Note: the PDK is modified. The flow below ran on IHP SG13G2 with a modified .lib file, in which the cells' delays, pin capacitances and power were randomly rescaled. The results are therefore not those of the original IHP SG13G2. The other PDK files (.lef, .gds, wire RC) are unchanged.

[src/rtl/uart_fft_pkg.sv]
// rtl/uart_fft_pkg.sv - shared types and constants for the UART I/Q receive path
package uart_fft_pkg;

    localparam int CLKS_PER_BIT_DEFAULT = 10;
    localparam int DW_DEFAULT           = 8;

    function automatic int half_bit(input int clks_per_bit);
        return clks_per_bit / 2;
    endfunction

    localparam int HALF_BIT = half_bit(CLKS_PER_BIT_DEFAULT);

    typedef enum logic [1:0] {
        ST_IDLE,
        ST_START,
        ST_DATA,
        ST_STOP
    } rx_state_e;

    typedef struct packed {
        logic signed [DW_DEFAULT-1:0] re;
        logic signed [DW_DEFAULT-1:0] im;
    } cplx_t;

endpackage

[src/rtl/uart_rx_byte.sv]
// rtl/uart_rx_byte.sv - 8N1 UART byte receiver with 2-flop line synchroniser
module uart_rx_byte
    import uart_fft_pkg::*;
#(
    parameter int CLKS_PER_BIT = CLKS_PER_BIT_DEFAULT,
    parameter int DW           = DW_DEFAULT
) (
    input  logic          clk,
    input  logic          rst,
    input  logic          rx_i,
    output logic          byte_valid_o,
    output logic [DW-1:0] byte_data_o,
    output logic          stop_ok_o
);

    localparam int HALF = half_bit(CLKS_PER_BIT);
    localparam int CW   = $clog2(CLKS_PER_BIT);
    localparam int BW   = $clog2(DW);
    localparam logic [CW-1:0] HALF_END = CW'(HALF - 1);
    localparam logic [CW-1:0] BIT_END  = CW'(CLKS_PER_BIT - 1);
    localparam logic [BW-1:0] LAST_BIT = BW'(DW - 1);

    logic [1:0]    sync_q;
    logic          rx_s;
    rx_state_e     state_q, state_d;
    logic [CW-1:0] cnt_q, cnt_d;
    logic [BW-1:0] bit_q, bit_d;
    logic [DW-1:0] sh_q, sh_d;

    assign rx_s = sync_q[1];

    always_ff @(posedge clk or posedge rst) begin
        if (rst) begin
            sync_q  <= 2'b11;
            state_q <= ST_IDLE;
            cnt_q   <= '0;
            bit_q   <= '0;
            sh_q    <= '0;
        end else begin
            sync_q  <= {sync_q[0], rx_i};
            state_q <= state_d;
            cnt_q   <= cnt_d;
            bit_q   <= bit_d;
            sh_q    <= sh_d;
        end
    end

    always_comb begin
        state_d = state_q;
        case (state_q)
            ST_IDLE:  if (!rx_s) state_d = ST_START;
            ST_START: if (cnt_q == HALF_END) state_d = rx_s ? ST_IDLE : ST_DATA;
            ST_DATA:  if (cnt_q == BIT_END && bit_q == LAST_BIT) state_d = ST_STOP;
            // Leave mid-stop-bit so a start bit right after a single stop bit is seen.
            ST_STOP:  if (cnt_q == BIT_END) state_d = ST_IDLE;
            default:  state_d = ST_IDLE;
        endcase
    end

    always_comb begin
        cnt_d = cnt_q + CW'(1);
        bit_d = bit_q;
        sh_d  = sh_q;
        case (state_q)
            ST_IDLE: begin
                cnt_d = '0;
                bit_d = '0;
            end
            ST_START: if (cnt_q == HALF_END) cnt_d = '0;
            ST_DATA: begin
                if (cnt_q == BIT_END) begin
                    cnt_d = '0;
                    sh_d  = {rx_s, sh_q[DW-1:1]};
                    bit_d = bit_q + BW'(1);
                end
            end
            ST_STOP: ;
            default: cnt_d = '0;
        endcase
    end

    always_comb begin
        byte_valid_o = (state_q == ST_STOP) && (cnt_q == BIT_END);
        byte_data_o  = sh_q;
        stop_ok_o    = rx_s;
    end

endmodule

[src/rtl/uart_iq_rx_assembler.sv]
// rtl/uart_iq_rx_assembler.sv - pairs UART bytes into I/Q samples with index; UART_FRAMING_CHECK_EN enables stop-bit checking
module uart_iq_rx_assembler
    import uart_fft_pkg::*;
#(
    parameter int N            = 256,
    parameter int CLKS_PER_BIT = CLKS_PER_BIT_DEFAULT,
    parameter int DW           = DW_DEFAULT
) (
    input  logic                 clk,
    input  logic                 rst,
    input  logic                 rx_i,
    output logic                 out_valid,
    input  logic                 out_ready,
    output logic signed [DW-1:0] out_re,
    output logic signed [DW-1:0] out_im,
    output logic [$clog2(N)-1:0] out_idx,
    output logic                 out_last,
    output logic                 overrun,
    output logic                 frame_err
);

    localparam int IW = $clog2(N);

    logic          byte_valid, stop_ok, byte_ok;
    logic [DW-1:0] byte_data;

    logic          phase_q, phase_d;
    logic [DW-1:0] re_q, re_d;
    logic [IW-1:0] idx_q, idx_d;
    logic          valid_q, valid_d;
    logic [DW-1:0] ore_q, ore_d, oim_q, oim_d;
    logic [IW-1:0] oidx_q, oidx_d;
    logic          ovr_q, ovr_d;
    logic          ferr_q, ferr_d;

    uart_rx_byte #(.CLKS_PER_BIT(CLKS_PER_BIT), .DW(DW)) u_rx (
        .clk          (clk),
        .rst          (rst),
        .rx_i         (rx_i),
        .byte_valid_o (byte_valid),
        .byte_data_o  (byte_data),
        .stop_ok_o    (stop_ok)
    );

`ifdef UART_FRAMING_CHECK_EN
    assign byte_ok = byte_valid && stop_ok;
`else
    logic unused_stop_ok;
    assign unused_stop_ok = stop_ok;
    assign byte_ok        = byte_valid;
`endif

    always_comb begin
        phase_d = phase_q;
        re_d    = re_q;
        idx_d   = idx_q;
        valid_d = valid_q;
        ore_d   = ore_q;
        oim_d   = oim_q;
        oidx_d  = oidx_q;
        ovr_d   = ovr_q;
        ferr_d  = 1'b0;
        if (valid_q && out_ready) valid_d = 1'b0;
        if (byte_ok) begin
            if (!phase_q) begin
                re_d    = byte_data;
                phase_d = 1'b1;
            end else begin
                phase_d = 1'b0;
                idx_d   = idx_q + IW'(1);
                // The index advances even when the sample is dropped.
                if (!valid_q || out_ready) begin
                    valid_d = 1'b1;
                    ore_d   = re_q;
                    oim_d   = byte_data;
                    oidx_d  = idx_q;
                end else begin
                    ovr_d = 1'b1;
                end
            end
        end
`ifdef UART_FRAMING_CHECK_EN
        if (byte_valid && !stop_ok) begin
            ferr_d  = 1'b1;
            phase_d = 1'b0;
        end
`endif
    end

    always_ff @(posedge clk or posedge rst) begin
        if (rst) begin
            phase_q <= 1'b0;
            re_q    <= '0;
            idx_q   <= '0;
            valid_q <= 1'b0;
            ore_q   <= '0;
            oim_q   <= '0;
            oidx_q  <= '0;
            ovr_q   <= 1'b0;
            ferr_q  <= 1'b0;
        end else begin
            phase_q <= phase_d;
            re_q    <= re_d;
            idx_q   <= idx_d;
            valid_q <= valid_d;
            ore_q   <= ore_d;
            oim_q   <= oim_d;
            oidx_q  <= oidx_d;
            ovr_q   <= ovr_d;
            ferr_q  <= ferr_d;
        end
    end

    assign out_valid = valid_q;
    assign out_re    = ore_q;
    assign out_im    = oim_q;
    assign out_idx   = oidx_q;
    assign out_last  = (oidx_q == IW'(N - 1));
    assign overrun   = ovr_q;
`ifdef UART_FRAMING_CHECK_EN
    assign frame_err = ferr_q;
`else
    logic unused_ferr;
    assign unused_ferr = ferr_q;
    assign frame_err   = 1'b0;
`endif

endmodule

[config.mk]
export PLATFORM = ihp-sg13g2
export DESIGN_NAME = uart_iq_rx_assembler
export DESIGN_NICKNAME = d
export VERILOG_FILES = /design/src/rtl/uart_fft_pkg.sv /design/src/rtl/uart_rx_byte.sv /design/src/rtl/uart_iq_rx_assembler.sv
export SDC_FILE = /design/constraint.sdc
export NUM_CORES = 1
export LEC_CHECK = 0
export BUFFER_PORTS_ARGS = -buffer_cell sg13g2_buf_1
export CAP_MARGIN = 20
export CORE_ASPECT_RATIO = 0.5
export CORE_UTILIZATION = 40
export DETAILED_ROUTE_END_ITERATION = 10
export GPL_ROUTABILITY_DRIVEN = 0
export GPL_TIMING_DRIVEN = 0
export LIB_FILES = /design/modified/sg13g2_stdcell_typ_1p20V_25C.lib
export PLACE_DENSITY = 0.65
export SETUP_SLACK_MARGIN = 0.02
export SLEW_MARGIN = 20
export SYNTH_ARGS = -nofsm -noshare
export SYNTH_HDL_FRONTEND = slang
export SYNTH_HIERARCHICAL = 1
export SYNTH_SLANG_ARGS = --single-unit
[constraint.sdc]
create_clock -name clk -period 2.9 [get_ports clk]
set_clock_uncertainty 0.15 [all_clocks]
set_input_delay 0.58 -clock clk [delete_from_list [all_inputs] [get_ports clk]]
set_output_delay 0.58 -clock clk [all_outputs]
set_load 0.02 [all_outputs]
[ihp-sg13g2_excerpts/config.mk]
# Excerpt of ihp-sg13g2/config.mk
# The design's config.mk overrides what is set with ?=.
export DONT_USE_CELLS += \
sg13g2_lgcp_1 \
sg13g2_sighold \
sg13g2_slgcp_1 \
sg13g2_dfrbp_2
export MIN_ROUTING_LAYER    ?= Metal2
export MAX_ROUTING_LAYER    ?= Metal5
[ihp-sg13g2_excerpts/tech.lef]
# Excerpt of ihp-sg13g2/lef/sg13g2_tech.lef
LAYER Metal1
  TYPE ROUTING ;
  DIRECTION HORIZONTAL ;
  PITCH 0.42 ;
  WIDTH 0.16 ;
END Metal1
LAYER Metal2
  TYPE ROUTING ;
  DIRECTION VERTICAL ;
  PITCH 0.48 ;
  WIDTH 0.20 ;
END Metal2
LAYER Metal3
  TYPE ROUTING ;
  DIRECTION HORIZONTAL ;
  PITCH 0.42 ;
  WIDTH 0.20 ;
END Metal3
LAYER Metal4
  TYPE ROUTING ;
  DIRECTION VERTICAL ;
  PITCH 0.48 ;
  WIDTH 0.20 ;
END Metal4
LAYER Metal5
  TYPE ROUTING ;
  DIRECTION HORIZONTAL ;
  PITCH 0.42 ;
  WIDTH 0.20 ;
END Metal5
# Excerpt of ihp-sg13g2/lef/sg13g2_stdcell.lef
SITE CoreSite
  CLASS CORE ;
  SIZE 0.48 BY 3.78 ;
END CoreSite
[ihp-sg13g2_excerpts/setRC.tcl]
# Excerpt of ihp-sg13g2/setRC.tcl
# kohm/um and pF/um, for estimates until the routed wires are extracted.
set_layer_rc -layer Metal2 -resistance 2.53519E-03 -capacitance 1.69121E-04
set_layer_rc -layer Metal3 -resistance 1.54329E-03 -capacitance 1.82832E-04
set_layer_rc -layer Metal4 -resistance 6.31424E-04 -capacitance 1.66454E-04
set_layer_rc -layer Metal5 -resistance 6.84051E-04 -capacitance 8.57431E-05
set_wire_rc -signal -resistance 2.07259E-03 -capacitance 1.73072E-04
set_wire_rc -clock -resistance 2.48603E-03 -capacitance 1.44812E-04
[ihp-sg13g2_excerpts/modified/cells.lib]
/* modified .lib: these are not the original PDK's values */
/* An excerpt, not the whole library; the values are the modified ones that the flow read. Cells:
   for some kinds of gate, the type with the most total area after synthesis. Some cells of the
   worst setup path after layout are included. Some of that path's arcs have their delay table, with
   only the index points near the path's slews and loads. Where several tables fit an arc's edges,
   the slowest sets its delay; tables that set no delay on this path are left out. Further tables
   are examples, with their first few index points only. Everything else is left out. */
/* /design/modified/sg13g2_stdcell_typ_1p20V_25C.lib (modified) */
library (sg13g2_stdcell_typ_1p20V_25C) {
  delay_model : table_lookup;
  capacitive_load_unit (1,pf);
  leakage_power_unit : "1pW";
  time_unit : "1ns";
  voltage_unit : "1V";
  nom_voltage : 1.2;
  power_lut_template (POWER_7x7ds1) {
    variable_1 : input_transition_time;
    variable_2 : total_output_net_capacitance;
  }
  lu_table_template (TIMING_DELAY_7x7ds1) {
    variable_1 : input_net_transition;
    variable_2 : total_output_net_capacitance;
  }
  power_lut_template (passive_POWER_7x1ds1) {
    variable_1 : input_transition_time;
  }
  cell (sg13g2_a21oi_1) {
    area : 9.072;
    cell_leakage_power : 225.52;
    pin (Y) {
      direction : "output";
      function : "!((A1*A2)+B1)";
      max_capacitance : 0.3;
      timing () {
        related_pin : "A1";
        timing_sense : negative_unate;
        timing_type : combinational;
        cell_rise (TIMING_DELAY_7x7ds1) {
          index_1 ("0.0186, 0.0966");
          index_2 ("0.001, 0.0234");
          values ( \
            "0.0328371, 0.125092", \
            "0.0508535, 0.147813" \
          );
        }
      }
    }
    pin (A1) {
      direction : "input";
      capacitance : 0.00337559;
    }
    pin (A2) {
      direction : "input";
      capacitance : 0.00341543;
    }
    pin (B1) {
      direction : "input";
      capacitance : 0.00322368;
    }
  }
  cell (sg13g2_and2_1) {
    area : 9.072;
    cell_leakage_power : 309.623;
    pin (X) {
      direction : "output";
      function : "(A*B)";
      max_capacitance : 0.3;
      timing () {
        related_pin : "A";
        timing_sense : positive_unate;
        timing_type : combinational;
        cell_rise (TIMING_DELAY_7x7ds1) {
          index_1 ("0.0186, 0.0966");
          index_2 ("0.001, 0.0234, 0.039");
          values ( \
            "0.0583418, 0.118872, 0.157331", \
            "0.0866687, 0.148056, 0.186447" \
          );
        }
      }
    }
    pin (A) {
      direction : "input";
      capacitance : 0.00353416;
    }
    pin (B) {
      direction : "input";
      capacitance : 0.00352521;
    }
  }
  cell (sg13g2_buf_16) {
    area : 45.36;
    pin (X) {
      direction : "output";
      function : "A";
      max_capacitance : 4.8;
      timing () {
        related_pin : "A";
        timing_sense : positive_unate;
        timing_type : combinational;
        cell_rise (TIMING_DELAY_7x7ds1) {
          index_1 ("0.0186, 0.0966, 0.174");
          index_2 ("0.001, 0.3744");
          values ( \
            "0.051492, 0.119547", \
            "0.0861212, 0.155274", \
            "0.108584, 0.179591" \
          );
        }
      }
    }
    pin (A) {
      direction : "input";
      capacitance : 0.0179024;
    }
  }
  cell (sg13g2_buf_8) {
    area : 23.5872;
    cell_leakage_power : 879.716;
    pin (X) {
      direction : "output";
      function : "A";
      max_capacitance : 2.4;
    }
    pin (A) {
      direction : "input";
      capacitance : 0.00899407;
    }
  }
  cell (sg13g2_dfrbpq_1) {
    area : 48.9888;
    cell_leakage_power : 1342.66;
    pin (Q) {
      direction : "output";
      function : "IQ";
      max_capacitance : 0.3;
      timing () {
        related_pin : "CLK";
        timing_sense : non_unate;
        timing_type : rising_edge;
        cell_rise (TIMING_DELAY_7x7ds1) {
          index_1 ("0.0186, 0.0966");
          index_2 ("0.001, 0.0234, 0.039, 0.0648");
          values ( \
            "0.146933, 0.208263, 0.24898, 0.316537", \
            "0.18225, 0.24412, 0.284946, 0.352167" \
          );
        }
      }
    }
    pin (CLK) {
      direction : "input";
      capacitance : 0.00360058;
      internal_power () {
        rise_power (passive_POWER_7x1ds1) {
          index_1 ("0.0186, 0.0966, 0.174");
          values ( \
            "0.0132562, 0.0127926, 0.0128243" \
          );
        }
      }
    }
    pin (D) {
      direction : "input";
      capacitance : 0.00184551;
    }
    pin (RESET_B) {
      direction : "input";
      capacitance : 0.00661266;
    }
    ff (IQ,IQN) {
      clear : "RESET_B'";
      clocked_on : "CLK";
      next_state : "D";
    }
  }
  cell (sg13g2_inv_1) {
    area : 5.4432;
    cell_leakage_power : 127.266;
    pin (Y) {
      direction : "output";
      function : "!(A)";
      max_capacitance : 0.3;
      timing () {
        related_pin : "A";
        timing_sense : negative_unate;
        timing_type : combinational;
        cell_fall (TIMING_DELAY_7x7ds1) {
          index_1 ("0.174, 0.3294, 0.6408");
          index_2 ("0.001, 0.0234");
          values ( \
            "0.0514149, 0.154933", \
            "0.0652475, 0.206897", \
            "0.0842176, 0.283654" \
          );
        }
      }
    }
    pin (A) {
      direction : "input";
      capacitance : 0.00384238;
    }
  }
  cell (sg13g2_mux2_1) {
    area : 18.144;
    cell_leakage_power : 428.63;
    pin (X) {
      direction : "output";
      function : "(!S*A0)+(S*A1)";
      max_capacitance : 0.3;
      timing () {
        related_pin : "S";
        timing_sense : negative_unate;
        timing_type : combinational;
        when : "(A0 * !A1)";
        cell_fall (TIMING_DELAY_7x7ds1) {
          index_1 ("0.174, 0.3294, 0.6408");
          index_2 ("0.001, 0.0234");
          values ( \
            "0.168141, 0.225463", \
            "0.19469, 0.252094", \
            "0.233523, 0.290947" \
          );
        }
      }
      internal_power () {
        related_pin : "S";
        rise_power (POWER_7x7ds1) {
          index_1 ("0.0186, 0.0966");
          index_2 ("0.001, 0.0234, 0.039");
          values ( \
            "0.0129798, 0.013524, 0.0135634", \
            "0.0128492, 0.0133658, 0.0134493" \
          );
        }
      }
    }
    pin (A0) {
      direction : "input";
      capacitance : 0.00269713;
    }
    pin (A1) {
      direction : "input";
      capacitance : 0.00279807;
    }
    pin (S) {
      direction : "input";
      capacitance : 0.0048988;
    }
  }
  cell (sg13g2_nand2_2) {
    area : 10.8864;
    pin (Y) {
      direction : "output";
      function : "!(A*B)";
      max_capacitance : 0.6;
      timing () {
        related_pin : "A";
        timing_sense : negative_unate;
        timing_type : combinational;
        cell_fall (TIMING_DELAY_7x7ds1) {
          index_1 ("0.0966, 0.174, 0.3294");
          index_2 ("0.001, 0.0468");
          values ( \
            "0.0335783, 0.117221", \
            "0.041717, 0.142032", \
            "0.0526715, 0.181068" \
          );
        }
      }
    }
    pin (A) {
      direction : "input";
      capacitance : 0.00643036;
    }
    pin (B) {
      direction : "input";
      capacitance : 0.0065701;
    }
  }
  cell (sg13g2_nand4_1) {
    area : 10.8864;
    cell_leakage_power : 116.296;
    pin (Y) {
      direction : "output";
      function : "!(A*B*C*D)";
      max_capacitance : 0.3;
    }
    pin (A) {
      direction : "input";
      capacitance : 0.00330168;
    }
    pin (B) {
      direction : "input";
      capacitance : 0.00346189;
    }
    pin (C) {
      direction : "input";
      capacitance : 0.00348343;
    }
    pin (D) {
      direction : "input";
      capacitance : 0.00344924;
    }
  }
  cell (sg13g2_nor2_1) {
    area : 7.2576;
    cell_leakage_power : 116.093;
    pin (Y) {
      direction : "output";
      function : "!(A+B)";
      max_capacitance : 0.3;
    }
    pin (A) {
      direction : "input";
      capacitance : 0.00443939;
    }
    pin (B) {
      direction : "input";
      capacitance : 0.00426183;
    }
  }
  cell (sg13g2_nor3_1) {
    area : 9.072;
    pin (Y) {
      direction : "output";
      function : "!(A+B+C)";
      max_capacitance : 0.3;
      timing () {
        related_pin : "B";
        timing_sense : negative_unate;
        timing_type : combinational;
        cell_rise (TIMING_DELAY_7x7ds1) {
          index_1 ("0.0186, 0.0966");
          index_2 ("0.001, 0.0234, 0.039, 0.0648");
          values ( \
            "0.047077, 0.178309, 0.268573, 0.417215", \
            "0.0636787, 0.19727, 0.287777, 0.436894" \
          );
        }
      }
    }
    pin (A) {
      direction : "input";
      capacitance : 0.00439603;
    }
    pin (B) {
      direction : "input";
      capacitance : 0.0044125;
    }
    pin (C) {
      direction : "input";
      capacitance : 0.00423219;
    }
  }
  cell (sg13g2_o21ai_1) {
    area : 9.072;
    cell_leakage_power : 187.427;
    pin (Y) {
      direction : "output";
      function : "!((A1+A2)*B1)";
      max_capacitance : 0.3;
      timing () {
        related_pin : "A1";
        timing_sense : negative_unate;
        timing_type : combinational;
        cell_rise (TIMING_DELAY_7x7ds1) {
          index_1 ("0.0186, 0.0966, 0.174");
          index_2 ("0.001, 0.0234");
          values ( \
            "0.05481, 0.183374", \
            "0.0781856, 0.209946", \
            "0.0933849, 0.232687" \
          );
        }
      }
    }
    pin (A1) {
      direction : "input";
      capacitance : 0.00337155;
    }
    pin (A2) {
      direction : "input";
      capacitance : 0.0033406;
    }
    pin (B1) {
      direction : "input";
      capacitance : 0.00320963;
    }
  }
  cell (sg13g2_or3_1) {
    area : 12.7008;
    cell_leakage_power : 306.027;
    pin (X) {
      direction : "output";
      function : "(A+B+C)";
      max_capacitance : 0.3;
      timing () {
        related_pin : "A";
        timing_sense : positive_unate;
        timing_type : combinational;
        cell_rise (TIMING_DELAY_7x7ds1) {
          index_1 ("0.0186, 0.0966, 0.174");
          index_2 ("0.001, 0.0234");
          values ( \
            "0.0748854, 0.153349", \
            "0.122313, 0.201233", \
            "0.154557, 0.234745" \
          );
        }
      }
    }
    pin (A) {
      direction : "input";
      capacitance : 0.00262017;
    }
    pin (B) {
      direction : "input";
      capacitance : 0.00255291;
    }
    pin (C) {
      direction : "input";
      capacitance : 0.00242711;
    }
  }
  cell (sg13g2_tielo) {
    area : 7.2576;
    cell_leakage_power : 124.952;
    pin (L_LO) {
      direction : "output";
      function : "0";
    }
  }
  cell (sg13g2_xnor2_1) {
    area : 14.5152;
    cell_leakage_power : 494.708;
    pin (Y) {
      direction : "output";
      function : "!(A^B)";
      max_capacitance : 0.3;
      timing () {
        related_pin : "A";
        timing_sense : non_unate;
        timing_type : combinational;
        cell_rise (TIMING_DELAY_7x7ds1) {
          index_1 ("0.0186, 0.0966");
          index_2 ("0.001, 0.0234, 0.039");
          values ( \
            "0.0549401, 0.188279, 0.27911", \
            "0.0827572, 0.220769, 0.311968" \
          );
        }
      }
      internal_power () {
        related_pin : "B";
        rise_power (POWER_7x7ds1) {
          index_1 ("0.0186, 0.0966");
          index_2 ("0.001, 0.0234");
          values ( \
            "0.00994333, 0.009902", \
            "0.00952184, 0.0097189" \
          );
        }
      }
    }
    pin (A) {
      direction : "input";
      capacitance : 0.00685858;
    }
    pin (B) {
      direction : "input";
      capacitance : 0.00620774;
    }
  }
}
The following results are with the modified .lib, not the original.
# Use of the excerpt's cells after synthesis
[synth_cells_by_type]
columns = ["lib_cell", "count", "area_um2"]
rows = [
  ["dfrbpq_1", 62, 3037.3],
  ["mux2_1", 42, 762.0],
  ["xnor2_1", 9, 130.6],
  ["nor2_1", 9, 65.3],
  ["and2_1", 6, 54.4],
  ["nand4_1", 5, 54.4],
  ["buf_8", 2, 47.2],
  ["a21oi_1", 5, 45.4],
  ["buf_16", 1, 45.4],
  ["inv_1", 6, 32.7],
  ["nor3_1", 3, 27.2],
  ["or3_1", 2, 25.4],
  ["nand2_2", 2, 21.8],
  ["o21ai_1", 1, 9.1],
  ["tielo", 1, 7.3],
  ["types not in the excerpt (17)", 35, 402.8],
  ["all cells", 191, 4768.2],
]

# Slew, load and delay along the final worst setup path
# Extracted parasitics: loads include the wires, and delays are computed at the effective capacitance, not at the whole load.
[layout_path_start]
kind = "reg2reg"
launch_clk_at_ns = 0.2662
[layout_arcs]
columns = ["lib_cell", "pins", "edge_in_out", "input_wire_delay_ns", "input_transition_ns", "load_cap_pF", "cell_delay_ns", "out_arrival_ns"]
rows = [
  ["dfrbpq_1", "CLK->Q", "rise->rise", 0.0000, 0.0242, 0.0379, 0.2485, 0.5147],
  ["buf_16", "A->X", "rise->rise", 0.0004, 0.1492, 0.0168, 0.1043, 0.6194],
  ["buf_1", "A->X", "rise->rise", 0.0002, 0.0227, 0.0455, 0.1638, 0.7833],
  ["inv_1", "A->Y", "rise->fall", 0.0012, 0.1748, 0.0099, 0.0926, 0.8771],
  ["nor3_1", "B->Y", "fall->rise", 0.0001, 0.0660, 0.0349, 0.2564, 1.1336],
  ["nand2_2", "A->Y", "rise->fall", 0.0005, 0.3013, 0.0192, 0.0996, 1.2337],
  ["nor2_2", "A->Y", "fall->rise", 0.0001, 0.0769, 0.0597, 0.1541, 1.3880],
  ["buf_8", "A->X", "rise->rise", 0.0020, 0.1700, 0.0228, 0.1158, 1.5057],
  ["buf_1", "A->X", "rise->rise", 0.0001, 0.0291, 0.0634, 0.2121, 1.7179],
  ["mux2_1", "S->X", "rise->fall", 0.0017, 0.2413, 0.0035, 0.1861, 1.9056],
]
[layout_capture]
t_arrival_ns = 1.9057
t_required_ns = 2.9036
slack_ns = 0.9979

The following results are with the modified .lib, not the original.
==> results.cfg <==
[worst_setup_path]
critPathCaptureType = register
cp_max_fo = 8
crit_path_class = register to register
worstPathArrival_ps = 1910
worstRegToRegCells = 9
critical_path.max_stage_delay_ps = 260
worstPathBufferInverterCount = 5
worst-path-stages = 9
setup.worst_path.start = u_rx/state_q[1]$_DFFE_PP0P_
crit_required_ps = 2900
worstSetupStartpointType = register
reg2reg_setup_slack_ps = 1000
worst_r2r_endpoint = out_im[4]$_DFFE_PP0P_
cp-endpoint = out_im[4]$_DFFE_PP0P_
timing.critical_path.slowest_stage_cell = sg13g2_nor3_1
crit_chain = buf_16, buf_1, inv_1, nor3_1, nand2_2, nor2_2, buf_8, buf_1, mux2_1
path_common_cell = sg13g2_buf_1
critical_path.top_delay_family = buffers and inverters
r2r_start = u_rx/state_q[1]$_DFFE_PP0P_

[cells_and_area]
final_nets = 259
fillers = 613
drive_gt1_frac = 0.125
syn2layout_area_growth_pct = 22.8
num_antenna_cells = 0
footprint_of_the_multi_input_gates_um2 = 1560
sequential_cell_area_um2 = 3040

[logic_synthesis]
yosysUniqueCellTypes = 32
total_number_of_yosys_warnings = 4
post-synth-top-count-cell = sg13g2_dfrbpq_1
yosys-top-cells-area = sg13g2_dfrbpq_1, sg13g2_mux2_1, sg13g2_xnor2_1, sg13g2_nor2_1, sg13g2_nand4_1
flip_flop_cell_with_the_highest_count_after_synthesis = sg13g2_dfrbpq_1
postSynthCellCount = 191
synth_top_cell_by_area = sg13g2_dfrbpq_1
mappedNetlistNets = 195
synth-seq-cells = 62
synth.top_cells.by_count = sg13g2_dfrbpq_1, sg13g2_mux2_1, sg13g2_nor2_1, sg13g2_xnor2_1
ys_seq_area_frac = 0.637
synthesis.area_per_instance_um2 = 25.0
synth.cell_area_um2 = 4770
netlist.area_leader.share = 0.637

[routing]
drt-pass1-iter-count = 4
detail-route-antenna-nets = 0
drt_wl_total_um = 6760
via_count = 1539
average_vias_per_placed_instance = 6.04
avgRoutedWirePerCell_um = 26.5
drt_iter0_drc = 73
drc_errors = 0

[global_routing]
antenna_violations_before_repair = 0
globalRoute.totalOverflow = 0
via_count_of_the_first_global_routing_pass = 1754
grt_util_all_layers = 0.0475
grt_max_degree = 17
grt_pass1_wl_um = 11200

[sta]
slew_at_the_pin_closest_to_its_max_slew_limit_ps = 333
fin_crit_sh = 0.656
final.setup.tns_ps = 0
fin_worst_hold_slack_ps = 30.9
period_needed_ps = 1900
setup_viol = 0
drv_fanout = 1
final-hold-violation-count = 0
timing_max_transition_violations_final = 0
slew_headroom = 0.867
fmax_mhz = 526
unrepaired_setup_endpoints_after_global_routing = no

[power]
cellPowerDensity_nw_per_um2 = 526
max-vdd-ir-drop_uv = 2950
cellLeakagePower_nw = 862

[place]
hpwlAfterDp_um = 4970
buffer_ports.inserted = 30

[die]
initial_core_util = 0.409
die_x_um = 189
floorplan.io_pins = 32
dieArea_um2 = 21300
placementRows = 20
core_um2 = 11600
well_tap_count = 0
die_h_um = 112

[clocking]
cts.root.buffer_cell = sg13g2_buf_8
clock_transition_at_the_registers_of_the_reported_paths_ps = 20
worst_skew_pair.late_latency_ps = 270
cts_hold_buffers = 0
cts.path.max_buffers = 2
cts_htree_levels = 4
cts_tree = built
cts-buffers-inserted = 17
postCtsSetupBuffers = 0
clock_sinks = 62
cts.repair.resized = 0

[status]
outcome = complete, but fails checks
violations = max-fanout violations

[hold_path]
worstHoldPathType = register to register

[run]
timing.max_cap.violations = 0
==> cell families after synthesis <==
group,share of synthesized area
and+or+nand+nor,0.108
other,0.00152
DFF,0.637
buffers and inverters,0.0339
muxes,0.164
AOI/OAI and AO/OA,0.0217
xor gates and xnor gates,0.0335
==> worst min path at each step <==
stage	startpoint	end	slack (ps)	depth (start not counted)
after floorplan	u_rx/sync_q[0]$_DFF_PP1_	u_rx/sync_q[1]$_DFF_PP1_	20	0
after global placement	u_rx/sync_q[0]$_DFF_PP1_	u_rx/sync_q[1]$_DFF_PP1_	20	0
after detailed placement	u_rx/sync_q[0]$_DFF_PP1_	u_rx/sync_q[1]$_DFF_PP1_	30	0
after CTS	u_rx/sync_q[0]$_DFF_PP1_	u_rx/sync_q[1]$_DFF_PP1_	30	0
after global routing	u_rx/sync_q[0]$_DFF_PP1_	u_rx/sync_q[1]$_DFF_PP1_	30	0
final	u_rx/sync_q[0]$_DFF_PP1_	u_rx/sync_q[1]$_DFF_PP1_	30	0
==> cell type report <==
class / count / share of cell area
buffer: 6 / 0.0220
multi-input combinational: 116 / 0.267
tie: 1 / 0.00124
sequential: 62 / 0.519
clock inverter: 2 / 0.00186
inverter: 6 / 0.00558
clock buffer: 17 / 0.128
timing repair buffer: 45 / 0.0558
==> where the power goes <==
| group | internal [mW] | switching [mW] | total (mW) |
|---|---|---|---|
| clock network | 0.899 | 0.330 | 1.23 |
| logic | 0.166 | 0.121 | 0.287 |
| registers | 1.50 | 0.0597 | 1.56 |
==> registers in the layout, indices dropped and copies added (netlist names) <==
| name | flops |
|---|---|
| idx_q | 8 |
| out_idx | 8 |
| out_im | 8 |
| out_re | 8 |
| out_valid | 1 |
| overrun | 1 |
| phase_q | 1 |
| re_q | 8 |
| u_rx/bit_q | 3 |
| u_rx/byte_data_o | 8 |
| u_rx/cnt_q | 4 |
| u_rx/state_q | 2 |
| u_rx/sync_q | 2 |
==> routing by layer <==
layer / share of wire / global-route usage / routed length (um)
Metal4: 0.011 / 0.000657 / 75
Metal3: 0.45 / 0.0766 / 3050
Metal2: 0.54 / 0.118 / 3630
Metal5: 0 / 0 / 0
==> placed cells by master (no fill, tap or decap), drive strengths merged <==
cell	instances
tielo	1
inv	8
xor2	2
buf	68
a22oi	1
dfrbpq	62
nand3	5
nand2b	6
xnor2	9
nor3	3
a21o	3
and4	1
and2	6
mux2	43
a21oi	5
nor2	10
o21ai	1
nor4	2
nand2	5
and3	2
or3	2
nor2b	5
nand4	5
==> stage by stage <==
stage	util	total power, mW	instances	setup slack [ps]	cell area [um^2]
floorplan	-	1.80	191	986	4770
global placement	0.428	1.84	221	669	4990
detailed placement	0.437	1.86	236	985	5090
CTS	0.503	3.10	255	961	5860
global route	0.503	3.16	255	805	5860
finish	0.503	3.08	255	998	5860
Note: power is estimated with default switching activity, not from simulation.
